The PDK used here is ASAP7 with modified .lib files: the timing, capacitance and power values were changed, while the .lef, .gds and wire RC files are unchanged. All results below are for the modified .lib, and differ from what the original PDK gives.

### config.mk
export PLATFORM = asap7
export DESIGN_NAME = seg14_scroll_ctrl
export DESIGN_NICKNAME = d
export VERILOG_FILES = /design/src/rtl/seg14_pkg.sv /design/src/rtl/seg14_font.sv /design/src/rtl/seg14_scroll_ctrl.sv
export SDC_FILE = /design/constraint.sdc
export NUM_CORES = 1
export LEC_CHECK = 0
export BC_NLDM_LIB_FILES = /design/modified/asap7sc7p5t_AO_RVT_FF_nldm_211120.lib /design/modified/asap7sc7p5t_INVBUF_RVT_FF_nldm_220122.lib /design/modified/asap7sc7p5t_OA_RVT_FF_nldm_211120.lib /design/modified/asap7sc7p5t_SIMPLE_RVT_FF_nldm_211120.lib /design/modified/asap7sc7p5t_SEQ_RVT_FF_nldm_220123.lib
export BUFFER_PORTS_ARGS = -buffer_cell BUFx2_ASAP7_75t_R
export CORE_MARGIN = 1.2
export CORE_UTILIZATION = 35
export CORNER = BC
export DETAILED_ROUTE_END_ITERATION = 8
export SLEW_MARGIN = 20
export SYNTH_ARGS = -nofsm -noshare
export SYNTH_HDL_FRONTEND = slang
export SYNTH_SLANG_ARGS = --single-unit
### constraint.sdc
# times in ps, capacitances in fF
create_clock -name clk -period 380 [get_ports clk]
set_input_delay 76 -clock clk [delete_from_list [all_inputs] [get_ports clk]]
set_output_delay 76 -clock clk [all_outputs]
set_load 1 [all_outputs]
### src/rtl/seg14_pkg.sv
// Shared definitions for the 14-segment scroll controller: character codes,
// font patterns (bit13..0 = a,b,c,d,e,f,g1,g2,h,i,j,k,l,m) and scan state type.
package seg14_pkg;

    localparam int NUM_DIGITS_DEF = 12;

    typedef enum logic {ST_BLANK, ST_DRIVE} scan_state_t;

    localparam logic [5:0] CH_A = 6'd0,  CH_B = 6'd1,  CH_C = 6'd2,  CH_D = 6'd3;
    localparam logic [5:0] CH_E = 6'd4,  CH_F = 6'd5,  CH_G = 6'd6,  CH_H = 6'd7;
    localparam logic [5:0] CH_I = 6'd8,  CH_J = 6'd9,  CH_K = 6'd10, CH_L = 6'd11;
    localparam logic [5:0] CH_M = 6'd12, CH_N = 6'd13, CH_O = 6'd14, CH_P = 6'd15;
    localparam logic [5:0] CH_Q = 6'd16, CH_R = 6'd17, CH_S = 6'd18, CH_T = 6'd19;
    localparam logic [5:0] CH_U = 6'd20, CH_V = 6'd21, CH_W = 6'd22, CH_X = 6'd23;
    localparam logic [5:0] CH_Y = 6'd24, CH_Z = 6'd25;
    localparam logic [5:0] CH_0 = 6'd26, CH_1 = 6'd27, CH_2 = 6'd28, CH_3 = 6'd29;
    localparam logic [5:0] CH_4 = 6'd30, CH_5 = 6'd31, CH_6 = 6'd32, CH_7 = 6'd33;
    localparam logic [5:0] CH_8 = 6'd34, CH_9 = 6'd35;
    localparam logic [5:0] CH_NN = 6'd36, CH_SPACE = 6'd63;

    localparam logic [13:0] F_A = 14'b11101111000000, F_B = 14'b11110001010010;
    localparam logic [13:0] F_C = 14'b10011100000000, F_D = 14'b11110000010010;
    localparam logic [13:0] F_E = 14'b10011110000000, F_F = 14'b10001110000000;
    localparam logic [13:0] F_G = 14'b10111101000000, F_H = 14'b01101111000000;
    localparam logic [13:0] F_I = 14'b10010000010010, F_J = 14'b01111000000000;
    localparam logic [13:0] F_K = 14'b00001110001100, F_L = 14'b00011100000000;
    localparam logic [13:0] F_M = 14'b01101100101000, F_N = 14'b01101100100100;
    localparam logic [13:0] F_O = 14'b11111100000000, F_P = 14'b11001111000000;
    localparam logic [13:0] F_Q = 14'b11111100000100, F_R = 14'b11001111000100;
    localparam logic [13:0] F_S = 14'b10110111000000, F_T = 14'b10000000010010;
    localparam logic [13:0] F_U = 14'b01111100000000, F_V = 14'b00001100001001;
    localparam logic [13:0] F_W = 14'b01101100000101, F_X = 14'b00000000101101;
    localparam logic [13:0] F_Y = 14'b00000000101010, F_Z = 14'b10010000001001;
    localparam logic [13:0] F_0 = 14'b11111100001001, F_1 = 14'b01100000001000;
    localparam logic [13:0] F_2 = 14'b11011011000000, F_3 = 14'b11110011000000;
    localparam logic [13:0] F_4 = 14'b01100111000000, F_5 = 14'b10110111000000;
    localparam logic [13:0] F_6 = 14'b10111111000000, F_7 = 14'b11100000000000;
    localparam logic [13:0] F_8 = 14'b11111111000000, F_9 = 14'b11110111000000;
    localparam logic [13:0] F_NN = 14'b11101100100100;

endpackage

### src/rtl/seg14_font.sv
// Combinational character-code to 14-segment pattern ROM.
// Space and all unassigned codes decode to a dark digit.
module seg14_font
    import seg14_pkg::*;
(
    input  logic [5:0]  code,
    output logic [13:0] pattern
);

    always_comb begin
        pattern = 14'b0;
        case (code)
            CH_A: pattern = F_A;   CH_B: pattern = F_B;   CH_C: pattern = F_C;
            CH_D: pattern = F_D;   CH_E: pattern = F_E;   CH_F: pattern = F_F;
            CH_G: pattern = F_G;   CH_H: pattern = F_H;   CH_I: pattern = F_I;
            CH_J: pattern = F_J;   CH_K: pattern = F_K;   CH_L: pattern = F_L;
            CH_M: pattern = F_M;   CH_N: pattern = F_N;   CH_O: pattern = F_O;
            CH_P: pattern = F_P;   CH_Q: pattern = F_Q;   CH_R: pattern = F_R;
            CH_S: pattern = F_S;   CH_T: pattern = F_T;   CH_U: pattern = F_U;
            CH_V: pattern = F_V;   CH_W: pattern = F_W;   CH_X: pattern = F_X;
            CH_Y: pattern = F_Y;   CH_Z: pattern = F_Z;
            CH_0: pattern = F_0;   CH_1: pattern = F_1;   CH_2: pattern = F_2;
            CH_3: pattern = F_3;   CH_4: pattern = F_4;   CH_5: pattern = F_5;
            CH_6: pattern = F_6;   CH_7: pattern = F_7;   CH_8: pattern = F_8;
            CH_9: pattern = F_9;   CH_NN: pattern = F_NN;
            default: pattern = 14'b0;
        endcase
    end

endmodule

### src/rtl/seg14_scroll_ctrl.sv
// Scan/scroll controller: writable message buffer, font decode and blanked
// one-digit-at-a-time multiplexing with optional left scroll per N frames.
module seg14_scroll_ctrl
    import seg14_pkg::*;
#(
    parameter int NUM_DIGITS    = NUM_DIGITS_DEF,
    parameter int MSG_DEPTH     = 32,
    parameter int REFRESH_DIV   = 16,
    parameter int BLANK_CYC     = 2,
    parameter int SCROLL_FRAMES = 64
) (
    input  logic                  clk,
    input  logic                  rst_n,
    input  logic                  wr_en,
    input  logic [4:0]            wr_addr,
    input  logic [5:0]            wr_char,
    input  logic [5:0]            msg_len,
    input  logic                  scroll_en,
    output logic [NUM_DIGITS-1:0] sel,
    output logic [13:0]           segm,
    output logic                  frame_done
);

    localparam int DIG_W   = (NUM_DIGITS > 1) ? $clog2(NUM_DIGITS) : 1;
    localparam int CNT_MAX = (REFRESH_DIV > BLANK_CYC) ? REFRESH_DIV : BLANK_CYC;
    localparam int CNT_W   = $clog2(CNT_MAX + 1);
    localparam int FC_W    = $clog2(SCROLL_FRAMES + 1);

    localparam logic [CNT_W-1:0] BLANK_LAST = CNT_W'(BLANK_CYC - 1);
    localparam logic [CNT_W-1:0] DRIVE_LAST = CNT_W'(REFRESH_DIV - 1);
    localparam logic [CNT_W-1:0] DRIVE_PRE  = CNT_W'((REFRESH_DIV > 1) ? REFRESH_DIV - 2 : 0);
    localparam logic [DIG_W-1:0] LAST_DIGIT = DIG_W'(NUM_DIGITS - 1);
    localparam logic [FC_W-1:0]  FC_LAST    = FC_W'(SCROLL_FRAMES - 1);
    localparam logic [5:0]       DEPTH6     = 6'(MSG_DEPTH);

    scan_state_t      state_reg;
    logic [CNT_W-1:0] cnt_reg;
    logic [DIG_W-1:0] digit_reg;
    logic [4:0]       ptr_reg;
    logic [4:0]       offset_reg;
    logic [5:0]       len_reg;
    logic [FC_W-1:0]  fc_reg;
    logic [5:0]       msg_mem [MSG_DEPTH];

    genvar gi;
    generate
        for (gi = 0; gi < MSG_DEPTH; gi++) begin : g_buf
            logic [5:0] entry_reg;
            always_ff @(posedge clk or negedge rst_n) begin
                if (!rst_n)
                    entry_reg <= CH_SPACE;
                else if (wr_en && wr_addr == 5'(gi))
                    entry_reg <= wr_char;
            end
            assign msg_mem[gi] = entry_reg;
        end
    endgenerate

    // Digit 0 starts a frame: length and scroll offset are (re)sampled there.
    logic       first_digit;
    logic [5:0] len_sat;
    logic [4:0] offset_start;
    logic [4:0] ptr_inc;
    logic [4:0] rd_idx;
    logic [5:0] rd_len;
    logic [13:0] font_pat;
    logic       frame_pre;

    assign first_digit  = (digit_reg == '0);
    assign len_sat      = (msg_len > DEPTH6) ? DEPTH6 : msg_len;
    assign offset_start = ({1'b0, offset_reg} >= len_sat) ? 5'd0 : offset_reg;
    assign ptr_inc      = ({1'b0, ptr_reg} + 6'd1 == len_reg) ? 5'd0 : ptr_reg + 5'd1;
    assign rd_idx       = first_digit ? offset_start : ptr_inc;
    assign rd_len       = first_digit ? len_sat : len_reg;

    // frame_done is registered, so it is raised one cycle ahead of the last DRIVE cycle.
    assign frame_pre = (digit_reg == LAST_DIGIT) &&
                       (((state_reg == ST_BLANK) && (cnt_reg == BLANK_LAST) && (REFRESH_DIV == 1)) ||
                        ((state_reg == ST_DRIVE) && (REFRESH_DIV > 1) && (cnt_reg == DRIVE_PRE)));

    seg14_font u_font (
        .code    (msg_mem[rd_idx]),
        .pattern (font_pat)
    );

    always_ff @(posedge clk or negedge rst_n) begin
        if (!rst_n) begin
            state_reg  <= ST_BLANK;
            cnt_reg    <= '0;
            digit_reg  <= '0;
            ptr_reg    <= '0;
            offset_reg <= '0;
            len_reg    <= '0;
            fc_reg     <= '0;
            sel        <= '0;
            segm       <= '0;
            frame_done <= 1'b0;
        end else begin
            frame_done <= frame_pre;
            case (state_reg)
                ST_BLANK: begin
                    if (cnt_reg == BLANK_LAST) begin
                        state_reg <= ST_DRIVE;
                        cnt_reg   <= '0;
                        sel       <= {{(NUM_DIGITS-1){1'b0}}, 1'b1} << digit_reg;
                        segm      <= (rd_len == 6'd0) ? 14'b0 : font_pat;
                        ptr_reg   <= rd_idx;
                        if (first_digit) begin
                            len_reg    <= len_sat;
                            offset_reg <= offset_start;
                        end
                    end else begin
                        cnt_reg <= cnt_reg + CNT_W'(1);
                    end
                end
                ST_DRIVE: begin
                    if (cnt_reg == DRIVE_LAST) begin
                        state_reg <= ST_BLANK;
                        cnt_reg   <= '0;
                        sel       <= '0;
                        segm      <= '0;
                        if (digit_reg == LAST_DIGIT) begin
                            digit_reg <= '0;
                            if (scroll_en) begin
                                if (fc_reg == FC_LAST) begin
                                    fc_reg     <= '0;
                                    offset_reg <= ({1'b0, offset_reg} + 6'd1 == len_reg) ?
                                                  5'd0 : offset_reg + 5'd1;
                                end else begin
                                    fc_reg <= fc_reg + FC_W'(1);
                                end
                            end
                        end else begin
                            digit_reg <= digit_reg + DIG_W'(1);
                        end
                    end else begin
                        cnt_reg <= cnt_reg + CNT_W'(1);
                    end
                end
                default: state_reg <= ST_BLANK;
            endcase
        end
    end

endmodule
### asap7_excerpts/config.mk
# Some lines of asap7/config.mk
# A value set with ?= is a default, which the design's own settings replace.
export DONT_USE_CELLS          = *x1p*_ASAP7* *xp*_ASAP7*
export DONT_USE_CELLS          += SDF* ICG*
export PLACE_DENSITY ?= 0.60
export MIN_ROUTING_LAYER       ?= M2
export MIN_CLK_ROUTING_LAYER   ?= M4
export MAX_ROUTING_LAYER       ?= M7
### asap7_excerpts/tech.lef
# Some lines of asap7/lef/asap7_tech_1x_201209.lef
LAYER M1
  TYPE ROUTING ;
  DIRECTION VERTICAL ;
  PITCH 0.036 ;
  WIDTH 0.018 ;
END M1
LAYER M2
  TYPE ROUTING ;
  DIRECTION HORIZONTAL ;
  WIDTH 0.018 ;
  PITCH 0.045 0.036 ;
END M2
LAYER M3
  TYPE ROUTING ;
  DIRECTION VERTICAL ;
  PITCH 0.036 ;
  WIDTH 0.018 ;
END M3
LAYER M4
  TYPE ROUTING ;
  DIRECTION HORIZONTAL ;
  PITCH 0.048 ;
  WIDTH 0.024 ;
END M4
LAYER M5
  TYPE ROUTING ;
  DIRECTION VERTICAL ;
  PITCH 0.048 ;
  WIDTH 0.024 ;
END M5
LAYER M6
  TYPE ROUTING ;
  DIRECTION HORIZONTAL ;
  PITCH 0.064 ;
  WIDTH 0.032 ;
END M6
LAYER M7
  TYPE ROUTING ;
  DIRECTION VERTICAL ;
  PITCH 0.064 ;
  WIDTH 0.032 ;
  TYPE ROUTING ;
  DIRECTION VERTICAL ;
END M7
# Some lines of asap7/lef/asap7sc7p5t_28_R_1x_220121a.lef
SITE asap7sc7p5t
  CLASS CORE ;
  SIZE 0.054 BY 0.270 ;
END asap7sc7p5t
### asap7_excerpts/setRC.tcl
# Some lines of asap7/setRC.tcl
# Resistance in kohm and capacitance in fF, per um of wire. Final timing uses extracted values instead.
set_layer_rc -layer M2 -resistance 4.62311E-02 -capacitance 1.84542E-01
set_layer_rc -layer M3 -resistance 3.63251E-02 -capacitance 1.53955E-01
set_layer_rc -layer M4 -resistance 2.03083E-02 -capacitance 1.89434E-01
set_layer_rc -layer M5 -resistance 1.93005E-02 -capacitance 1.71593E-01
set_layer_rc -layer M6 -resistance 1.18619E-02 -capacitance 1.76146E-01
set_layer_rc -layer M7 -resistance 1.25311E-02 -capacitance 1.47030E-01
set_wire_rc -signal -resistance 3.23151E-02 -capacitance 1.73323E-01
set_wire_rc -clock -resistance 5.13971E-02 -capacitance 1.44549E-01
### asap7_excerpts/modified/cells.lib
/* Modified .lib (not the original ASAP7 values) */
/* An excerpt, not the whole library; the values are the modified ones that the flow read. Cells:
   for some kinds of gate, the type with the most total area after synthesis (run 1). It also covers
   part of the worst setup path after layout (run 1). Some of that path's arcs have their delay
   table, with only the index points near the path's slews and loads. Of an arc's conditions, only
   those that set its delay on the path are kept. Further tables are examples, with their first few
   index points only. All files have the units and conditions of the first. Everything else is left
   out. */
/* /design/modified/asap7sc7p5t_AO_RVT_FF_nldm_211120.lib (modified) */
library (asap7sc7p5t_AO_RVT_FF_nldm_211120) {
  delay_model : table_lookup;
  capacitive_load_unit (1,ff);
  leakage_power_unit : "1pW";
  time_unit : "1ps";
  voltage_unit : "1V";
  nom_voltage : 0.77;
  lu_table_template (delay_template_7x7_x1) {
    variable_1 : input_net_transition;
    variable_2 : total_output_net_capacitance;
  }
  cell (AO21x1_ASAP7_75t_R) {
    area : 0.08748;
    leakage_power () {
      value : 69.7128;
    }
    pin (Y) {
      direction : output;
      function : "(A1 * A2) + (B)";
    }
    pin (A1) {
      direction : input;
      capacitance : 0.626208;
    }
    pin (A2) {
      direction : input;
      capacitance : 0.640515;
    }
    pin (B) {
      direction : input;
      capacitance : 0.640808;
    }
  }
  cell (AOI22x1_ASAP7_75t_R) {
    area : 0.1458;
    pin (Y) {
      direction : output;
      function : "(!A1 * !B1) + (!A1 * !B2) + (!A2 * !B1) + (!A2 * !B2)";
      timing () {
        related_pin : "B2";
        timing_sense : negative_unate;
        timing_type : combinational;
        when : "(!A1 * A2 * B1)";
        cell_rise (delay_template_7x7_x1) {
          index_1 ("10, 20, 40");
          index_2 ("5.76, 11.52, 23.04");
          values ( \
            "17.0771, 27.9346, 49.528", \
            "18.83, 29.7143, 51.3217", \
            "22.2229, 33.235, 54.7606" \
          );
        }
      }
    }
    pin (A1) {
      direction : input;
      capacitance : 1.2109;
    }
    pin (A2) {
      direction : input;
      capacitance : 1.34831;
    }
    pin (B1) {
      direction : input;
      capacitance : 1.11422;
    }
    pin (B2) {
      direction : input;
      capacitance : 1.26105;
    }
  }
}
/* /design/modified/asap7sc7p5t_INVBUF_RVT_FF_nldm_220122.lib (modified) */
library (asap7sc7p5t_INVBUF_RVT_FF_nldm_211120) {
  lu_table_template (delay_template_7x7_x1) {
    variable_1 : input_net_transition;
    variable_2 : total_output_net_capacitance;
  }
  cell (BUFx2_ASAP7_75t_R) {
    area : 0.0729;
    leakage_power () {
      value : 98.2858;
    }
    pin (Y) {
      direction : output;
      function : "A";
    }
    pin (A) {
      direction : input;
      capacitance : 0.790548;
    }
  }
  cell (BUFx6f_ASAP7_75t_R) {
    area : 0.1458;
    pin (Y) {
      direction : output;
      function : "A";
      timing () {
        related_pin : "A";
        timing_sense : positive_unate;
        timing_type : combinational;
        cell_fall (delay_template_7x7_x1) {
          index_1 ("20, 40, 80");
          index_2 ("23.04, 46.08, 92.16");
          values ( \
            "15.6431, 21.2968, 32.4177", \
            "18.5318, 24.2053, 35.3244", \
            "22.6375, 28.3318, 39.4801" \
          );
        }
      }
    }
    pin (A) {
      direction : input;
      capacitance : 1.82643;
    }
  }
  cell (INVx1_ASAP7_75t_R) {
    area : 0.04374;
    leakage_power () {
      value : 25.7668;
    }
    pin (Y) {
      direction : output;
      function : "!A";
      timing () {
        related_pin : "A";
        timing_sense : negative_unate;
        timing_type : combinational;
        cell_rise (delay_template_7x7_x1) {
          index_1 ("5, 10, 20");
          index_2 ("0.72, 1.44, 2.88");
          values ( \
            "3.55216, 4.90282, 7.54763", \
            "4.56302, 6.05296, 8.68586", \
            "5.99357, 7.97267, 11.0913" \
          );
        }
      }
    }
    pin (A) {
      direction : input;
      capacitance : 0.950365;
    }
  }
}
/* /design/modified/asap7sc7p5t_OA_RVT_FF_nldm_211120.lib (modified) */
library (asap7sc7p5t_OA_RVT_FF_nldm_211120) {
  lu_table_template (delay_template_7x7_x1) {
    variable_1 : input_net_transition;
    variable_2 : total_output_net_capacitance;
  }
  power_lut_template (power_template_7x7_x1) {
    variable_1 : input_transition_time;
    variable_2 : total_output_net_capacitance;
  }
  cell (OA21x2_ASAP7_75t_R) {
    area : 0.10206;
    leakage_power () {
      value : 92.3465;
    }
    pin (Y) {
      direction : output;
      function : "(A1 * B) + (A2 * B)";
      internal_power () {
        related_pin : "B";
        when : "(!A1 * A2)";
        rise_power (power_template_7x7_x1) {
          index_1 ("5, 10, 20");
          index_2 ("1.44, 2.88");
          values ( \
            "0.17688, 0.185066", \
            "0.172074, 0.179716", \
            "0.168199, 0.173668" \
          );
        }
      }
    }
    pin (A1) {
      direction : input;
      capacitance : 0.674009;
    }
    pin (A2) {
      direction : input;
      capacitance : 0.706854;
    }
    pin (B) {
      direction : input;
      capacitance : 0.69359;
    }
  }
  cell (OA22x2_ASAP7_75t_R) {
    area : 0.1458;
    pin (Y) {
      direction : output;
      function : "(A1 * B1) + (A1 * B2) + (A2 * B1) + (A2 * B2)";
      timing () {
        related_pin : "B1";
        timing_sense : positive_unate;
        timing_type : combinational;
        when : "(A1 * !A2 * !B2)";
        cell_rise (delay_template_7x7_x1) {
          index_1 ("5, 10");
          index_2 ("1.44, 2.88");
          values ( \
            "13.32, 15.3337", \
            "14.112, 16.1371" \
          );
        }
      }
    }
    pin (A1) {
      direction : input;
      capacitance : 0.665787;
    }
    pin (A2) {
      direction : input;
      capacitance : 0.708054;
    }
    pin (B1) {
      direction : input;
      capacitance : 0.613891;
    }
    pin (B2) {
      direction : input;
      capacitance : 0.673845;
    }
  }
}
/* /design/modified/asap7sc7p5t_SIMPLE_RVT_FF_nldm_211120.lib (modified) */
library (asap7sc7p5t_SIMPLE_RVT_FF_nldm_250407) {
  lu_table_template (delay_template_7x7) {
    variable_1 : input_net_transition;
    variable_2 : total_output_net_capacitance;
  }
  power_lut_template (power_template_7x7) {
    variable_1 : input_transition_time;
    variable_2 : total_output_net_capacitance;
  }
  cell (AND2x2_ASAP7_75t_R) {
    area : 0.08748;
    cell_leakage_power : 72.1977;
    leakage_power () {
      value : 72.1977;
    }
    pin (Y) {
      direction : output;
      function : "(A * B)";
    }
    pin (A) {
      direction : input;
      capacitance : 0.565527;
    }
    pin (B) {
      direction : input;
      capacitance : 0.577011;
    }
  }
  cell (AND3x1_ASAP7_75t_R) {
    area : 0.08748;
    pin (Y) {
      direction : output;
      function : "(A * B * C)";
      timing () {
        related_pin : "C";
        timing_sense : positive_unate;
        timing_type : combinational;
        cell_fall (delay_template_7x7) {
          index_1 ("10, 20, 40");
          index_2 ("0.72, 1.44");
          values ( \
            "7.73059, 8.88168", \
            "9.42501, 10.5952", \
            "11.8054, 13.0179" \
          );
        }
      }
    }
    pin (A) {
      direction : input;
      capacitance : 0.653322;
    }
    pin (B) {
      direction : input;
      capacitance : 0.612447;
    }
    pin (C) {
      direction : input;
      capacitance : 0.645417;
    }
  }
  cell (NAND2x1_ASAP7_75t_R) {
    area : 0.08748;
    cell_leakage_power : 83.246;
    leakage_power () {
      value : 83.246;
    }
    pin (Y) {
      direction : output;
      function : "(!A) + (!B)";
      timing () {
        related_pin : "A";
        timing_sense : negative_unate;
        timing_type : combinational;
        cell_rise (delay_template_7x7) {
          index_1 ("10, 20, 40");
          index_2 ("2.88, 5.76");
          values ( \
            "11.8016, 17.7106", \
            "14.4483, 20.368", \
            "19.1574, 25.7873" \
          );
        }
      }
      internal_power () {
        related_pin : "B";
        rise_power (power_template_7x7) {
          index_1 ("5, 10, 20");
          index_2 ("0.72, 1.44, 2.88");
          values ( \
            "0.194244, 0.212372, 0.228958", \
            "0.177162, 0.19289, 0.211183", \
            "0.171123, 0.180532, 0.193154" \
          );
        }
      }
    }
    pin (A) {
      direction : input;
      capacitance : 1.57531;
    }
    pin (B) {
      direction : input;
      capacitance : 1.5776;
    }
  }
  cell (NOR2x1_ASAP7_75t_R) {
    area : 0.08748;
    cell_leakage_power : 25.2301;
    leakage_power () {
      value : 25.2301;
    }
    pin (Y) {
      direction : output;
      function : "(!A * !B)";
      timing () {
        related_pin : "A";
        timing_sense : negative_unate;
        timing_type : combinational;
        cell_rise (delay_template_7x7) {
          index_1 ("5, 10");
          index_2 ("0.72, 1.44");
          values ( \
            "6.10934, 7.81028", \
            "7.20671, 8.96194" \
          );
        }
      }
    }
    pin (A) {
      direction : input;
      capacitance : 1.25286;
    }
    pin (B) {
      direction : input;
      capacitance : 1.26982;
    }
  }
  cell (OR3x1_ASAP7_75t_R) {
    area : 0.08748;
    cell_leakage_power : 38.5876;
    leakage_power () {
      value : 38.5876;
    }
    pin (Y) {
      direction : output;
      function : "(A) + (B) + (C)";
    }
    pin (A) {
      direction : input;
      capacitance : 0.889025;
    }
    pin (B) {
      direction : input;
      capacitance : 0.833934;
    }
    pin (C) {
      direction : input;
      capacitance : 0.878924;
    }
  }
  cell (OR4x1_ASAP7_75t_R) {
    area : 0.10206;
    pin (Y) {
      direction : output;
      function : "(A) + (B) + (C) + (D)";
      timing () {
        related_pin : "B";
        timing_sense : positive_unate;
        timing_type : combinational;
        cell_fall (delay_template_7x7) {
          index_1 ("20, 40, 80");
          index_2 ("1.44, 2.88, 5.76");
          values ( \
            "21.38, 24.7663, 30.4745", \
            "24.2323, 27.6699, 33.4553", \
            "28.6529, 32.1764, 38.0791" \
          );
        }
      }
    }
    pin (A) {
      direction : input;
      capacitance : 0.893425;
    }
    pin (B) {
      direction : input;
      capacitance : 0.834557;
    }
    pin (C) {
      direction : input;
      capacitance : 0.832774;
    }
    pin (D) {
      direction : input;
      capacitance : 0.857402;
    }
  }
  cell (TIEHIx1_ASAP7_75t_R) {
    area : 0.04374;
    cell_leakage_power : 0.544853;
    leakage_power () {
      value : 0.544853;
    }
    pin (H) {
      direction : output;
      function : "1";
    }
  }
  cell (XNOR2x2_ASAP7_75t_R) {
    area : 0.16038;
    cell_leakage_power : 87.9881;
    leakage_power () {
      value : 87.9881;
    }
    pin (Y) {
      direction : output;
      function : "(A * B) + (!A * !B)";
      timing () {
        related_pin : "A";
        timing_sense : non_unate;
        timing_type : combinational;
        cell_rise (delay_template_7x7) {
          index_1 ("5, 10");
          index_2 ("1.44, 2.88, 5.76");
          values ( \
            "15.5515, 17.252, 20.3051", \
            "16.418, 18.1226, 21.1727" \
          );
        }
      }
    }
    pin (A) {
      direction : input;
      capacitance : 1.26622;
    }
    pin (B) {
      direction : input;
      capacitance : 1.18678;
    }
  }
}
/* /design/modified/asap7sc7p5t_SEQ_RVT_FF_nldm_220123.lib (modified) */
library (asap7sc7p5t_SEQ_RVT_FF_nldm_220123) {
  lu_table_template (delay_template_7x7) {
    variable_1 : input_net_transition;
    variable_2 : total_output_net_capacitance;
  }
  power_lut_template (passive_power_template_7x1) {
    variable_1 : input_transition_time;
  }
  cell (DFFASRHQNx1_ASAP7_75t_R) {
    area : 0.37908;
    leakage_power () {
      value : 162.07;
    }
    pin (QN) {
      direction : output;
      function : "IQN";
      timing () {
        related_pin : "CLK";
        timing_sense : non_unate;
        timing_type : rising_edge;
        cell_fall (delay_template_7x7) {
          index_1 ("10, 20");
          index_2 ("5.76, 11.52");
          values ( \
            "35.9134, 45.5453", \
            "37.6526, 47.2828" \
          );
        }
      }
    }
    pin (CLK) {
      direction : input;
      capacitance : 0.543404;
      internal_power () {
        when : "(!D * !RESETN * !SETN * !QN)";
        rise_power (passive_power_template_7x1) {
          index_1 ("5, 10");
          values ( \
            "0.317775, 0.313177" \
          );
        }
      }
    }
    pin (D) {
      direction : input;
      capacitance : 0.673303;
    }
    pin (RESETN) {
      direction : input;
      capacitance : 0.867142;
    }
    pin (SETN) {
      direction : input;
      capacitance : 1.25762;
    }
    ff (IQN,IQNN) {
      clear : "!SETN";
      clocked_on : "CLK";
      next_state : "!D";
      preset : "!RESETN";
    }
  }
}
# results with the modified .lib
Word level (Yosys, flattened, before mapping). Memory sizes are Yosys's and may differ from the RTL's. Cells that the tools add are included.

Bits in writable memories: 0. Input port bits: 21. Output and inout port bits: 27. Latch bits: 0. ROM bits: 896. Memories kept: 1. Bits in registers: 252.

Mux-type cells: 31. Shift operators: 1. Div/mod/pow operators: 0. Bitwise operators: 2. Multiply operators: 0. Order comparisons: 3. Equality and inequality tests: 44. Reduce and logical (&&, ||, !) cells: 42. $add $sub $neg: 7.

Memories: (no name shown) (words 64, width 14, rd ports 1, clocked after memory_dff 0, wr ports 0, RTL line seg14_font.sv:12) `case (code)`.

Operators with widths (number): $eq A5 B5 Y1 const B (16); $mux W5 (12); $eq A5 B4 Y1 const B (10); $mux W14 (3); $logic_and A1 B1 Y1 (34); $bmux W6 S5 (1); $pmux W14 S2 (1); $mux W12 (2); $mux W6 (4); $pmux W12 S2 (1); $eq A5 B3 Y1 const B (4); $pmux W5 S2 (2); $add A5 B1 Y5 const B (3); $add A5 B1 Y6 const B (2); $eq A6 B6 Y1 (2); $shl A1 B4 Y12 const A (1); $eq A5 B1 Y1 const B (2); $eq A5 B2 Y1 const B (2); $ne A2 B1 Y1 const B (4); $add A7 B1 Y7 const B (1); $eq A7 B6 Y1 const B (1); $mux W7 (1); $ge A5 B6 Y1 (1); $ge A6 B6 Y1 const B (1); other kinds (15) (19).

Longest topological paths before layout. Gate-level depths: netlist (run 1). An unclocked memory read counts as a cell.

Depth after elaboration: 13. Depth in mapped cells: 19. Depth with buffers taken out: 13.

Modules after synthesis. A second synthesis (run 1) with hierarchy kept.

Cell total of the unflattened synthesis: 1470. Area, all modules: 211.497 um^2.

By module, submodules not included: seg14_scroll_ctrl (area an instance 198.550 um^2, cells an instance 1344, times used 1); seg14_font (area an instance 12.947 um^2, cells an instance 126, times used 1).

Worst setup path after synthesis (run 1). OpenSTA, ideal clock, no wires.

Path type: input -> register. Start point: input port msg_len[5]. End point: register segm[13]. Slack: 41.8 ps. Data required time: 376.6 ps. Arrival time: 334.8 ps. Stages on the path: 16. Library setup time: 3.4 ps. Buffers on the path: 3. Cell sequence: BUFx2 > INVx1 > AND4x1 > OR3x1 > AND2x2 > AO32x1 > BUFx3 > NAND2x1 > BUFx3 > OA33x2 > AND3x1 > OR4x2 > OA211x2 > AO22x1 > OR5x1 > OA211x2.

Cells in the longest elaborated chain, start to end: 13.

Ends and longest elaborated chain: start, declared (RTL line seg14_scroll_ctrl.sv:17) `input logic [5:0] msg_len,`; $gt A6 B6 Y1 (RTL line seg14_scroll_ctrl.sv:70) `assign len_sat = (msg_len > DEPTH6) ? DEPTH6 : msg_len;`; $mux W6 (*) (RTL line seg14_scroll_ctrl.sv:70); $ge A5 B6 Y1 (RTL line seg14_scroll_ctrl.sv:71) `assign offset_start = ({1'b0, offset_reg} >= len_sat) ? 5'd0 : offset_reg;`; $mux W5 (RTL line seg14_scroll_ctrl.sv:71); $mux W5 (RTL line seg14_scroll_ctrl.sv:73) `assign rd_idx = first_digit ? offset_start : ptr_inc;`; $not A5 Y6 (not written as such) (RTL line seg14_scroll_ctrl.sv:82) `.code (msg_mem[rd_idx]),`; $bmux W6 S5 (RTL line seg14_scroll_ctrl.sv:82); $mux W6 (not written as such) (2 in series) (RTL line seg14_scroll_ctrl.sv:82); $mem_v2 Z64 W14; $mux W14 (*) (RTL line seg14_scroll_ctrl.sv:106) `segm <= (rd_len == 6'd0) ? 14'b0 : font_pat;`; $mux W14 (*) (RTL line seg14_scroll_ctrl.sv:102) `if (cnt_reg == BLANK_LAST) begin`; $pmux W14 S2 (*) (RTL line seg14_scroll_ctrl.sv:100) `case (state_reg)`; end signal, assigned (RTL line seg14_scroll_ctrl.sv:106); end, declared (RTL line seg14_scroll_ctrl.sv:20) `output logic [13:0] segm,`.

Mark *: on every way between the ends. The rest lies on a longest branch, timed or not. The select of a mux whose other input is x is not followed. A chain may end at the register's enable or synchronous reset.

Final worst setup path (run 1).
Start point: register ptr_reg[1]. End point: register segm[11].

Cells in the longest elaborated chain, start to end: 12.

Ends and longest elaborated chain: start, declared (RTL line seg14_scroll_ctrl.sv:39) `logic [4:0] ptr_reg;`; start signal, assigned (RTL line seg14_scroll_ctrl.sv:107) `ptr_reg <= rd_idx;`; $add A5 B1 Y6 (RTL line seg14_scroll_ctrl.sv:72) `assign ptr_inc = ({1'b0, ptr_reg} + 6'd1 == len_reg) ? 5'd0 : ptr_reg + 5'd1;`; $eq A6 B6 Y1 (RTL line seg14_scroll_ctrl.sv:72); $mux W5 (*) (RTL line seg14_scroll_ctrl.sv:72); $mux W5 (*) (RTL line seg14_scroll_ctrl.sv:73); $not A5 Y6 (not written as such) (*) (RTL line seg14_scroll_ctrl.sv:82); $bmux W6 S5 (*) (RTL line seg14_scroll_ctrl.sv:82); $mux W6 (not written as such) (*) (2 in series) (RTL line seg14_scroll_ctrl.sv:82); $mem_v2 Z64 W14 (*); $mux W14 (*) (RTL line seg14_scroll_ctrl.sv:106); $mux W14 (*) (RTL line seg14_scroll_ctrl.sv:102); $pmux W14 S2 (*) (RTL line seg14_scroll_ctrl.sv:100).

Marked as above.

Cells and area after synthesis (run 1), for the excerpt's cell types.
Instances and area: DFFASRHQNx1 (number 252, area 95.528 um^2); OA21x2 (number 149, area 15.207 um^2); NAND2x1 (number 170, area 14.872 um^2); AO21x1 (number 165, area 14.434 um^2); AND2x2 (number 111, area 9.710 um^2); BUFx2 (number 129, area 9.404 um^2); NOR2x1 (number 73, area 6.386 um^2); INVx1 (number 104, area 4.549 um^2); AND3x1 (number 50, area 4.374 um^2); OR3x1 (number 34, area 2.974 um^2); AOI22x1 (number 16, area 2.333 um^2); OR4x1 (number 22, area 2.245 um^2); XNOR2x2 (number 13, area 2.085 um^2); OA22x2 (number 10, area 1.458 um^2); BUFx6f (number 2, area 0.292 um^2); TIEHIx1 (number 1, area 0.044 um^2); other types (25) (number 266, area 36.115 um^2); all cells (number 1567, area 222.010 um^2).

Cell delays on the worst setup path of the routed design (run 1). With extracted wires. A load is pins plus wire; the timer also models wire resistance, so a delay can differ from the table's value at that load.

Path type: register -> register. Launch clock arrival: 40.1 ps.

Arcs: DFFASRHQNx1 (timing arc CLK to QN, edge in and out rise to fall, input wire delay 0.0 ps, input transition 11.3 ps, load capacitance 7.05 fF, cell delay 38.1 ps, output arrival 78.1 ps); OR4x1 (timing arc B to Y, edge in and out fall to fall, input wire delay 0.5 ps, input transition 30.1 ps, load capacitance 4.58 fF, cell delay 29.3 ps, output arrival 107.9 ps); OR4x1 (timing arc D to Y, edge in and out fall to fall, input wire delay 0.6 ps, input transition 22.5 ps, load capacitance 0.53 fF, cell delay 19.7 ps, output arrival 128.1 ps); OA211x2 (timing arc C to Y, edge in and out fall to fall, input wire delay 0.0 ps, input transition 6.7 ps, load capacitance 1.00 fF, cell delay 21.1 ps, output arrival 149.3 ps); AO211x2 (timing arc B to Y, edge in and out fall to fall, input wire delay 0.1 ps, input transition 7.9 ps, load capacitance 5.92 fF, cell delay 17.3 ps, output arrival 166.7 ps); BUFx3 (timing arc A to Y, edge in and out fall to fall, input wire delay 1.3 ps, input transition 15.4 ps, load capacitance 22.79 fF, cell delay 17.3 ps, output arrival 185.3 ps); AOI22x1 (timing arc B2 to Y, edge in and out fall to rise, input wire delay 3.2 ps, input transition 29.5 ps, load capacitance 8.82 fF, cell delay 25.2 ps, output arrival 213.7 ps); NAND2x1 (timing arc A to Y, edge in and out rise to fall, input wire delay 2.5 ps, input transition 45.6 ps, load capacitance 9.81 fF, cell delay 23.8 ps, output arrival 240.0 ps); OA33x2 (timing arc B3 to Y, edge in and out fall to fall, input wire delay 0.6 ps, input transition 44.2 ps, load capacitance 2.82 fF, cell delay 30.3 ps, output arrival 270.9 ps); AND3x1 (timing arc C to Y, edge in and out fall to fall, input wire delay 0.1 ps, input transition 12.7 ps, load capacitance 1.23 fF, cell delay 8.9 ps, output arrival 280.0 ps); OR4x1 (timing arc D to Y, edge in and out fall to fall, input wire delay 0.2 ps, input transition 5.2 ps, load capacitance 4.44 fF, cell delay 26.2 ps, output arrival 306.4 ps); BUFx6f (timing arc A to Y, edge in and out fall to fall, input wire delay 1.3 ps, input transition 22.4 ps, load capacitance 25.04 fF, cell delay 13.3 ps, output arrival 321.0 ps); NAND2x1 (timing arc A to Y, edge in and out fall to rise, input wire delay 6.5 ps, input transition 25.8 ps, load capacitance 4.31 fF, cell delay 18.7 ps, output arrival 346.2 ps); OA21x2 (timing arc A2 to Y, edge in and out rise to rise, input wire delay 0.2 ps, input transition 26.1 ps, load capacitance 0.73 fF, cell delay 15.2 ps, output arrival 361.5 ps); OA211x2 (timing arc C to Y, edge in and out rise to rise, input wire delay 0.1 ps, input transition 5.4 ps, load capacitance 0.87 fF, cell delay 15.1 ps, output arrival 376.7 ps); OA22x2 (timing arc B1 to Y, edge in and out rise to rise, input wire delay 0.1 ps, input transition 6.8 ps, load capacitance 0.73 fF, cell delay 12.6 ps, output arrival 389.4 ps).

Arrival time: 389.4 ps. Data required time: 409.9 ps. Slack: 20.4 ps.

# results with the modified .lib
==> reports/qor.csv, run 1 <==
stage,metric,value,unit
grt,gr-total-overflow,0,
clock_network,clkSinkCount,252,
place,portBuffers,47,
grt,gr-usage-all-layers,8.09,%
yosys,ys_seq_elements,252,
floorplan,row_count,92,
flow_run,cap_violations,0,
floorplan,die_width,27.6,um
grt,grt_pass1_vias,13800,
clock_network,post-cts-setup-buffers,0,
cells_and_area,area_growth_syn_to_layout,8.84,%
worst_hold_path,hp-class,register to register,
power,power.density,13200,mW/mm^2
detailed_routing,vias,15900,
grt,grt_pass1_wl,8030,um
detailed_routing,wire_per_inst,2.60,um
cells_and_area,drive_gt1_share,24.8,%
yosys,netlist_instances,1567,
power,ir_drop,5.35,mV
timing,setup_viol,0,
power,p_total,3.19,mW
floorplan,die_area,761,sq um
worst_setup_path,required,410,ps
detailed_routing,drt-initial-drc-count,514,
cells_and_area,nFillCells,2990,
cells_and_area,final_cell_mix,"DFFASRHQNx1, TIEHIx1, NAND2x1, AO21x1, OA21x2",
detailed_routing,ant_nets,0,
clock_network,cts_htree_levels,1,
clock_network,clk_pin_slew_worst_paths,11,ps
timing,relSlewSlack,60.8,%
timing,fin_setup_tns,0,ps
clock_network,cts_buffer_depth,3,
timing,hold_violations,0,
yosys,ys_seq_area_share,43.0,%
timing,fin_skew,5.25,ps
detailed_routing,drtPass1Iterations,5,
worst_setup_path,cp_data_arrival_time,389,ps
floorplan,core_area,624,sq um
timing,fin_crit,360,ps
worst_setup_path,start_kind,register,
floorplan,io_pins,48,
yosys,ys_warn_count,1,
clock_network,numCtsBuffers,13,
grt,grt_max_degree,74,
clock_network,cts_tree,built,
detailed_routing,avgViaCountPerCell,7.85,
run_status,outcome,"finished, final reports clean",
floorplan,initial_core_util,35.6,%
place,gp_congestion,0.570,
detailed_routing,wl,5260,um
cells_and_area,largest_reg_flops,192,
yosys,synth_top_flop_cell,DFFASRHQNx1,
timing,max_freq,2780,MHz
floorplan,die_h,27.6,um
yosys,synthArstFlopShare,100,%
yosys,synth.distinct_cells,41,
clock_network,cts_hold_buf,0,
worst_setup_path,cp_max_fo,23,
cells_and_area,regArea,95.5,sq um
timing,finalCritPeriodShare,94.6,%
power,p_leak,103,nW
worst_setup_path,cp-end-kind,register,
cells_and_area,multiInputGateArea,111,sq um
yosys,synth_area_per_cell,0.142,sq um
place,dp_hpwl,3610,um
timing,grt_setup_unrepaired,no,
timing,maxSlewViolCount,0,
yosys,syn_area,222,sq um
clock_network,cts_root_buffer,BUFx8,
clock_network,insertion_delay,44,ps
clock_network,cts_resized,0,
detailed_routing,drc,0,
cells_and_area,n_antenna_cell,0,
timing,worstMarginPinSlew,125,ps
worst_setup_path,path_class,register to register,
cells_and_area,nNetsFinal,1807,
## power by group
group | switching, mW | internal, mW
sequential | 0.166 | 1.07
clock | 0.375 | 0.292
combinational | 0.704 | 0.584
total | 1.25 | 1.94
## cells in the mapped netlist, types with 13 or more instances
master	instances	area share (%)
AOI22x1	16	1.1
AND3x1	50	2.0
BUFx2	129	4.2
DFFASRHQNx1	252	43
AO221x1	37	2.4
XNOR2x2	13	0.94
AO21x1	165	6.5
AND2x2	111	4.4
OAI21x1	19	1.0
OA21x2	149	6.8
OR3x1	34	1.3
AO32x1	16	0.84
OR4x1	22	1.0
OA211x2	14	0.74
AND4x1	42	1.9
AOI221x1	34	3.1
OR5x1	15	0.79
INVx1	104	2.0
AOI21x1	14	0.74
NAND2x1	170	6.7
NOR2x1	73	2.9
## area by class of cell
type | instances | area share (%)
tie cells | 252 | 4.56
well taps | 231 | 2.79
multi-input cells | 1071 | 46.1
clock buffers | 17 | 1.68
clock inverters | 4 | 0.0845
inverters | 104 | 1.88
repair buffers | 92 | 3.32
flip-flops and latches | 252 | 39.5
## routing by layer
layer	routed length, um	vias to the layer above	global-route usage [%]
M1	-	5709	-
M7	0	-	0
M2	2130	9133	20.8
M4	479	58	1.55
M6	0	0	0
M3	2570	978	16.2
M5	75	0	0.893
## worst paths after layout
path                                                           to  cells past startpoint              startpoint  slack, ps
worst max-delay path                         segm[11]$_DFFE_PN0P_                     15  ptr_reg[1]$_DFFE_PN0P_         20
worst min-delay path                        fc_reg[6]$_DFFE_PN0P_                      1   fc_reg[6]$_DFFE_PN0P_         23
worst max register to register               segm[11]$_DFFE_PN0P_                     15  ptr_reg[1]$_DFFE_PN0P_         20
worst min register to register              fc_reg[6]$_DFFE_PN0P_                      1   fc_reg[6]$_DFFE_PN0P_         23
max in group asynchronous       g_buf[6].entry_reg[1]$_DFFE_PN1P_                      3                   rst_n        245
min in group asynchronous       g_buf[0].entry_reg[2]$_DFFE_PN1P_                      1                   rst_n         44
## through the flow
stage	std cells	area (sq um)	worst slack, ps	hold WS, ps	util, %
finish	2023	242	20.4	22.6	38.7
global route	2023	242	14.2	23.8	38.7
CTS	2023	242	27.7	22.7	38.7
detailed placement	2002	237	14.8	22.7	38.1
global placement	2002	237	15.6	22.6	38.1
floorplan	1818	233	41.8	21.8	-
## kinds of logic after synthesis
logic type / synth area share, %
XOR/XNOR: 1.59
flip-flops: 43.0
AO/OA/AOI/OAI: 26.2
other: 0.0197
buffers and inverters: 6.73
AND/OR/NAND/NOR: 22.4
## critical path, cell delays in order (launching register included)
cell         delay [ps]
DFFASRHQNx1          38
OR4x1                29
OR4x1                20
OA211x2              21
AO211x2              17
BUFx3                17
AOI22x1              25
NAND2x1              24
OA33x2               30
AND3x1                9
OR4x1                26
BUFx6f               13
NAND2x1              19
OA21x2               15
OA211x2              15
OA22x2               13
No activity file was read; power rests on OpenSTA's default activity.
==> run 2: changes to the inputs <==
--- a/config.mk
+++ b/config.mk
@@ -8,9 +8,10 @@
 export BC_NLDM_LIB_FILES = /design/modified/asap7sc7p5t_AO_RVT_FF_nldm_211120.lib /design/modified/asap7sc7p5t_INVBUF_RVT_FF_nldm_220122.lib /design/modified/asap7sc7p5t_OA_RVT_FF_nldm_211120.lib /design/modified/asap7sc7p5t_SIMPLE_RVT_FF_nldm_211120.lib /design/modified/asap7sc7p5t_SEQ_RVT_FF_nldm_220123.lib
 export BUFFER_PORTS_ARGS = -buffer_cell BUFx2_ASAP7_75t_R
 export CORE_MARGIN = 1.2
-export CORE_UTILIZATION = 35
+export CORE_UTILIZATION = 50
 export CORNER = BC
 export DETAILED_ROUTE_END_ITERATION = 8
+export PLACE_DENSITY = 0.68
 export SLEW_MARGIN = 20
 export SYNTH_ARGS = -nofsm -noshare
 export SYNTH_HDL_FRONTEND = slang
# results with the modified .lib
==> run 2 against run 1 <==
Effect of this change:
- sequential cell count did not move
- register-to-register slack got worse by 3 ps
- critical path depth is the same
- non-clock buffer count grew 8
- critical endpoint is now segm[13]$_DFFE_PN0P_
- largest cell class unchanged
==> reports/qor.csv, run 2 (synthesis results as in run 1) <==
stage,metric,value,unit,change
clock_network,clkSinkCount,252,,unchanged
floorplan,die_width,23.5,um,was 27.6 um
cells_and_area,final_cell_mix,"DFFASRHQNx1, TIEHIx1, NAND2x1, AO21x1, OA21x2",,unchanged
worst_setup_path,cpMaxStageDelayCell,DFFASRHQNx1,,unchanged
detailed_routing,wl_m2,1910,um,was 2130 um
worst_setup_path,path_cells,OR4x1 -> OR4x1 -> OA211x2 -> AO211x2 -> AO32x1 -> BUFx6f -> AO21x1 -> OA22x2 -> AO32x1 -> OR4x1 -> BUFx3 -> NAND2x1 -> NOR2x1 -> OR5x1 -> OA211x2,,was OR4x1 -> OR4x1 -> OA211x2 -> AO211x2 -> BUFx3 -> AOI22x1 -> NAND2x1 -> OA33x2 -> AND3x1 -> OR4x1 -> BUFx6f -> NAND2x1 -> OA21x2 -> OA211x2 -> OA22x2
clock_network,numCtsBuffers,25,,was 13
grt,gr-total-overflow,0,,unchanged
detailed_routing,wl_m3,2530,um,was 2570 um
timing,worstMarginPinSlew,125,ps,about the same
timing,setup_viol,0,,unchanged
timing,max_freq,2760,MHz,was 2780 MHz
detailed_routing,wire_per_inst,2.57,um,was 2.60 um
timing,maxSlewViolCount,0,,unchanged
timing,hold_violations,0,,unchanged
worst_setup_path,crit_buf_inv,2,,unchanged
worst_setup_path,path_class,register to register,,unchanged
timing,relSlewSlack,61.0,%,was 60.8%
worst_hold_path,hold_depth,1,,unchanged
grt,grt_max_degree,83,,was 74
flow_run,cap_violations,0,,unchanged
run_status,outcome,"finished, final reports clean",,unchanged
clock_network,cts_root_buffer,BUFx4,,was BUFx8
detailed_routing,avgViaCountPerCell,8.15,,was 7.85
clock_network,insertion_delay,47,ps,was 44 ps
clock_network,clk_pin_slew_worst_paths,9,ps,was 11 ps
timing,finalCritPeriodShare,95.4,%,was 94.6%
worst_setup_path,rr_worst_depth,15,,unchanged
worst_setup_path,cp_top_family,compound AO/OA/AOI/OAI gates,,unchanged
place,gp_congestion,0.600,,was 0.570
power,ir_drop,4.86,mV,was 5.35 mV
place,dp_hpwl,3460,um,was 3610 um
grt,grt_pass1_wl,7840,um,was 8030 um
grt,gr-usage-all-layers,10.8,%,was 8.09%
floorplan,core_area,437,sq um,was 624 sq um
floorplan,io_pins,48,,unchanged
floorplan,die_h,23.5,um,was 27.6 um
power,p_leak,104,nW,was 103 nW
detailed_routing,wl,5070,um,was 5260 um
detailed_routing,wl_m4,524,um,was 479 um
timing,fin_crit,363,ps,was 360 ps
floorplan,initial_core_util,50.8,%,was 35.6%
detailed_routing,ant_nets,0,,unchanged
worst_setup_path,required,422,ps,was 410 ps
clock_network,cts_hold_buf,0,,unchanged
clock_network,cts_resized,0,,unchanged
clock_network,cts_buffer_depth,3,,unchanged
cells_and_area,nNetsFinal,1827,,was 1807
cells_and_area,nFillCells,2297,,was 2990
cells_and_area,drive_gt1_share,25.7,%,was 24.8%
detailed_routing,drtPass1Iterations,4,,was 5
place,placedInstanceArea,236,sq um,was 237 sq um
detailed_routing,drc,0,,unchanged
cells_and_area,n_antenna_cell,0,,unchanged
worst_setup_path,cp-end-kind,register,,unchanged
timing,hold_ws,22.9,ps,was 22.6 ps
timing,fin_skew,4.65,ps,was 5.25 ps
worst_hold_path,hp-class,register to register,,unchanged
power,p_total,3.24,mW,was 3.19 mW
clock_network,cts_tree,built,,unchanged
detailed_routing,drt-initial-drc-count,504,,was 514
cells_and_area,final_area,241,sq um,was 242 sq um
cells_and_area,stdcell_count,1976,,was 2023
worst_setup_path,cp_data_arrival_time,405,ps,was 389 ps
timing,fin_setup_tns,0,ps,unchanged
worst_setup_path,start_kind,register,,unchanged
floorplan,die_area,551,sq um,was 761 sq um
worst_setup_path,cp_max_fo,37,,was 23
place,dpl.cell_count,1932,,was 2002
worst_setup_path,crit_path_frequent_cell,OR4x1,,unchanged
worst_setup_path,slowest_delay,38,ps,about the same
place,portBuffers,47,,unchanged
cells_and_area,largest_reg_flops,192,,unchanged
power,power.density,13400,mW/mm^2,was 13200 mW/mm^2
worst_setup_path,crit_cells,15,,unchanged
floorplan,row_count,77,,was 92
grt,grt_pass1_vias,14100,,was 13800
cells_and_area,area_growth_syn_to_layout,8.77,%,was 8.84%
detailed_routing,vias,16100,,was 15900
clock_network,cts_htree_levels,1,,unchanged
clock_network,post-cts-setup-buffers,0,,unchanged
timing,grt_setup_unrepaired,no,,unchanged
==> run 2: cell types whose count changed in the layout (fill, tap and decap cells not counted), sizes merged <==
cell and change:
INV +4, BUF +26
==> run 2: path summary, 6_finish.rpt <==
path / from / to / slack, ps
min in group asynchronous: rst_n / g_buf[2].entry_reg[1]$_DFFE_PN1P_ / 43
max in group asynchronous: rst_n / g_buf[3].entry_reg[2]$_DFFE_PN1P_ / 229
hold / removal: fc_reg[6]$_DFFE_PN0P_ / fc_reg[6]$_DFFE_PN0P_ / 23
setup reg to reg: ptr_reg[1]$_DFFE_PN0P_ / segm[13]$_DFFE_PN0P_ / 17
hold reg to reg: fc_reg[6]$_DFFE_PN0P_ / fc_reg[6]$_DFFE_PN0P_ / 23
setup / recovery: ptr_reg[1]$_DFFE_PN0P_ / segm[13]$_DFFE_PN0P_ / 17
==> run 2: worst register-to-register path, stage by stage, from the launching register on <==
cell and delay (ps):
DFFASRHQNx1 38, OR4x1 30, OR4x1 20, OA211x2 21, AO211x2 18, AO32x1 23, BUFx6f 11, AO21x1 48
OA22x2 15, AO32x1 18, OR4x1 26, BUFx3 18, NAND2x1 20, NOR2x1 11, OR5x1 23, OA211x2 20
==> run 2: report_power, final <==
part | leakage, nW | total [mW] | internal [mW] | switching [mW]
clock | 4.80 | 0.698 | 0.322 | 0.376
combinational | 73.7 | 1.30 | 0.596 | 0.708
sequential | 25.9 | 1.23 | 1.07 | 0.164
==> run 2: stage by stage <==
stage                     setup slack, ps  utilization (%)
after detailed placement             12.2             54.0
after CTS                            31.0             55.2
after global routing                 10.7             55.3
final                                17.3             55.3
after global placement               14.0             54.0
after floorplan                      41.8                -
==> run 2: per-layer routing <==
layer	up-vias	GRT usage (%)	part of all wire (%)
M6	0	0	0
M4	81	1.89	10
M1	5759	-	-
M3	1120	22.1	50
M2	9148	27.1	38
M7	-	0	0
M5	0	1.71	2.2
==> run 2: final cells by class <==
cell class / instances / area [sq um] / share of cell area, %
inverter: 104 / 4.55 / 1.88
multi-input combinational: 1071 / 111 / 46.2
clock inverter: 8 / 0.365 / 0.151
sequential: 252 / 95.5 / 39.6
tie: 252 / 11.0 / 4.56
timing repair buffer: 100 / 9.03 / 3.74
tap: 154 / 4.49 / 1.86
clock buffer: 35 / 5.02 / 2.08
==> run 3: changes to the inputs <==
--- a/config.mk
+++ b/config.mk
@@ -7,7 +7,8 @@
 export LEC_CHECK = 0
 export BC_NLDM_LIB_FILES = /design/modified/asap7sc7p5t_AO_RVT_FF_nldm_211120.lib /design/modified/asap7sc7p5t_INVBUF_RVT_FF_nldm_220122.lib /design/modified/asap7sc7p5t_OA_RVT_FF_nldm_211120.lib /design/modified/asap7sc7p5t_SIMPLE_RVT_FF_nldm_211120.lib /design/modified/asap7sc7p5t_SEQ_RVT_FF_nldm_220123.lib
 export BUFFER_PORTS_ARGS = -buffer_cell BUFx2_ASAP7_75t_R
-export CORE_MARGIN = 1.2
+export CORE_ASPECT_RATIO = 1.75
+export CORE_MARGIN = 1.5
 export CORE_UTILIZATION = 50
 export CORNER = BC
 export DETAILED_ROUTE_END_ITERATION = 8
@@ -16,3 +17,4 @@
 export SYNTH_ARGS = -nofsm -noshare
 export SYNTH_HDL_FRONTEND = slang
 export SYNTH_SLANG_ARGS = --single-unit
+export TNS_END_PERCENT = 30
# results with the modified .lib
==> run 3 against run 2 <==
Effect of this change:
- register-to-register slack worse by 10 ps
- sequential cell count did not move
- worst hold slack gained 0.56 ps
- total power down 0.71%
- largest power group unchanged
==> reports/qor.csv, run 3 (synthesis results as in run 1) <==
stage,metric,value,unit,change
run_status,outcome,"finished, final reports clean",,unchanged
worst_setup_path,crit_buf_inv,3,,was 2
cells_and_area,nNetsFinal,1805,,was 1827
place,placedInstanceArea,237,sq um,was 236 sq um
place,gp_congestion,0.578,,was 0.600
power,ir_drop,7.19,mV,was 4.86 mV
worst_setup_path,cp_top_family,simple AND/OR/NAND/NOR gates,,was compound AO/OA/AOI/OAI gates
power,power.density,13300,mW/mm^2,was 13400 mW/mm^2
grt,grt_pass1_vias,14000,,was 14100
cells_and_area,area_growth_syn_to_layout,8.63,%,was 8.77%
detailed_routing,wl,5180,um,was 5070 um
place,dp_hpwl,3690,um,was 3460 um
floorplan,io_pins,48,,unchanged
clock_network,cts_resized,0,,unchanged
timing,hold_violations,0,,unchanged
timing,fin_skew,9.73,ps,was 4.65 ps
place,dpl.cell_count,1974,,was 1932
clock_network,cts_tree,built,,unchanged
grt,gr-usage-all-layers,10.3,%,was 10.8%
flow_run,cap_violations,0,,unchanged
floorplan,row_count,102,,was 77
worst_setup_path,cpMaxStageDelayCell,NAND2x1,,was DFFASRHQNx1
timing,max_freq,2680,MHz,was 2760 MHz
detailed_routing,wire_per_inst,2.60,um,was 2.57 um
power,power.internal,1.96,mW,was 1.99 mW
floorplan,die_area,584,sq um,was 551 sq um
timing,grt_setup_unrepaired,no,,unchanged
cells_and_area,drive_gt1_share,24.8,%,was 25.7%
clock_network,insertion_delay,46,ps,was 47 ps
floorplan,core_area,437,sq um,about the same
timing,setup_ws,6.97,ps,was 17.3 ps
cells_and_area,n_antenna_cell,0,,unchanged
detailed_routing,wl_m2,1760,um,was 1910 um
worst_setup_path,start_kind,register,,unchanged
floorplan,die_h,30.9,um,was 23.5 um
detailed_routing,avgViaCountPerCell,7.93,,was 8.15
place,dp_slack,12.1,ps,was 12.2 ps
clock_network,cts_htree_levels,1,,unchanged
detailed_routing,drt-initial-drc-count,565,,was 504
power,switching_share,39.1,%,was 38.6%
timing,fin_crit,373,ps,was 363 ps
detailed_routing,ant_nets,0,,unchanged
clock_network,cts_root_buffer,BUFx8,,was BUFx4
clock_network,clkSinkCount,252,,unchanged
cells_and_area,final_cell_mix,"DFFASRHQNx1, TIEHIx1, NAND2x1, AO21x1, OA21x2",,unchanged
power,pwr-share-seq,38.3,%,was 38.1%
floorplan,initial_core_util,50.8,%,about the same
timing,relSlewSlack,51.7,%,was 61.0%
power,p_clk_share,21.6,%,about the same
cells_and_area,stdcell_count,1994,,was 1976
worst_setup_path,path_class,register to register,,unchanged
timing,worstMarginPinSlew,154,ps,was 125 ps
power,p_switching,1.26,mW,was 1.25 mW
detailed_routing,drc,0,,unchanged
power,p_leak,104,nW,about the same
timing,maxSlewViolCount,0,,unchanged
worst_setup_path,crit_path_frequent_cell,OR4x1,,unchanged
worst_setup_path,cp_max_fo,43,,was 37
worst_setup_path,required,408,ps,was 422 ps
detailed_routing,wl_m3,2830,um,was 2530 um
worst_setup_path,cp-end-kind,register,,unchanged
cells_and_area,nFillCells,2206,,was 2297
grt,gr-total-overflow,0,,unchanged
worst_setup_path,path_cells,OR4x1 -> OR4x1 -> OA211x2 -> AO211x2 -> BUFx6f -> NAND2x1 -> BUFx3 -> AO221x1 -> AND5x1 -> OR4x1 -> BUFx6f -> NAND2x1 -> OR3x1 -> OA211x2 -> AOI21x1,,was OR4x1 -> OR4x1 -> OA211x2 -> AO211x2 -> AO32x1 -> BUFx6f -> AO21x1 -> OA22x2 -> AO32x1 -> OR4x1 -> BUFx3 -> NAND2x1 -> NOR2x1 -> OR5x1 -> OA211x2
floorplan,die_width,18.9,um,was 23.5 um
clock_network,cts_buffer_depth,3,,unchanged
clock_network,cts_hold_buf,0,,unchanged
power,pwr-share-comb,40.0,%,was 40.3%
worst_setup_path,cp_data_arrival_time,401,ps,was 405 ps
detailed_routing,drtPass1Iterations,4,,unchanged
clock_network,numCtsBuffers,12,,was 25
grt,grt_pass1_wl,7890,um,was 7840 um
worst_setup_path,slowest_delay,44,ps,was 38 ps
cells_and_area,largest_reg_flops,192,,unchanged
clock_network,clk_pin_slew_worst_paths,19,ps,was 9 ps
worst_hold_path,hp-class,register to register,,unchanged
timing,setup_viol,0,,unchanged
grt,grt_max_degree,54,,was 83
cells_and_area,final_area,241,sq um,about the same
timing,hold_ws,23.5,ps,was 22.9 ps
place,portBuffers,47,,unchanged
detailed_routing,vias,15800,,was 16100
clock_network,post-cts-setup-buffers,0,,unchanged
timing,fin_setup_tns,0,ps,unchanged
timing,finalCritPeriodShare,98.2,%,was 95.4%
detailed_routing,wl_m4,455,um,was 524 um
==> run 3: changes by cell type in the layout (fill, tap and decap cells not counted) <==
| cell | before | now |
|---|---|---|
| BUFx16f | 0 | 11 |
| BUFx3 | 42 | 31 |
| INVx1 | 111 | 104 |
| BUFx6f | 10 | 13 |
| BUFx24 | 1 | 0 |
| INVx6 | 0 | 1 |
| INVx2 | 1 | 2 |
| BUFx2 | 53 | 47 |
| BUFx4f | 3 | 0 |
| INVx5 | 0 | 2 |
| BUFx4 | 4 | 1 |
| BUFx8 | 22 | 3 |
==> run 3: area by class of cell <==
type	count	area, sq um	area share [%]
Multi-Input combinational cell	1071	111	46.2
Clock inverter	5	0.437	0.181
Clock buffer	15	4.13	1.71
Sequential cell	252	95.5	39.6
Tie cell	252	11.0	4.57
Tap cell	204	5.95	2.47
Inverter	104	4.55	1.89
Timing Repair Buffer	91	8.06	3.34
==> run 3: power groups by stage <==
stage	Combinational, mW	Sequential [mW]	Clock [mW]
after floorplan	1.11	1.23	0
after global placement	1.27	1.25	0
after detailed placement	1.28	1.25	0
after CTS	1.28	1.23	0.702
after global routing	1.34	1.24	0.725
final	1.29	1.23	0.696
==> run 3: through the flow <==
stage          util, %  power, mW
2_1_floorplan        -       2.34
3_3_place_gp      54.1       2.51
3_5_place_dp      54.1       2.52
4_1_cts           55.2       3.22
5_1_grt           55.2       3.30
6_report          55.2       3.21
==> run 3: path summary, 6_finish.rpt <==
kind	start	endpoint	slack, ps	cells after the start
max	ptr_reg[1]$_DFFE_PN0P_	segm[4]$_DFFE_PN0P_	7	15
min	fc_reg[6]$_DFFE_PN0P_	fc_reg[6]$_DFFE_PN0P_	24	1
max reg2reg	ptr_reg[1]$_DFFE_PN0P_	segm[4]$_DFFE_PN0P_	7	15
min reg2reg	fc_reg[6]$_DFFE_PN0P_	fc_reg[6]$_DFFE_PN0P_	24	1
max in group asynchronous	rst_n	g_buf[17].entry_reg[2]$_DFFE_PN1P_	193	3
min in group asynchronous	rst_n	g_buf[0].entry_reg[2]$_DFFE_PN1P_	48	1
==> run 3: routing by layer <==
layer / up-vias / track usage, % / part of all wire (%)
M1: 5705 / - / -
M2: 8994 / 22.7 / 34
M3: 1051 / 23.6 / 55
M4: 71 / 1.42 / 8.8
M5: 0 / 2.03 / 2.5
M6: 0 / 0 / 0
M7: - / 0 / 0
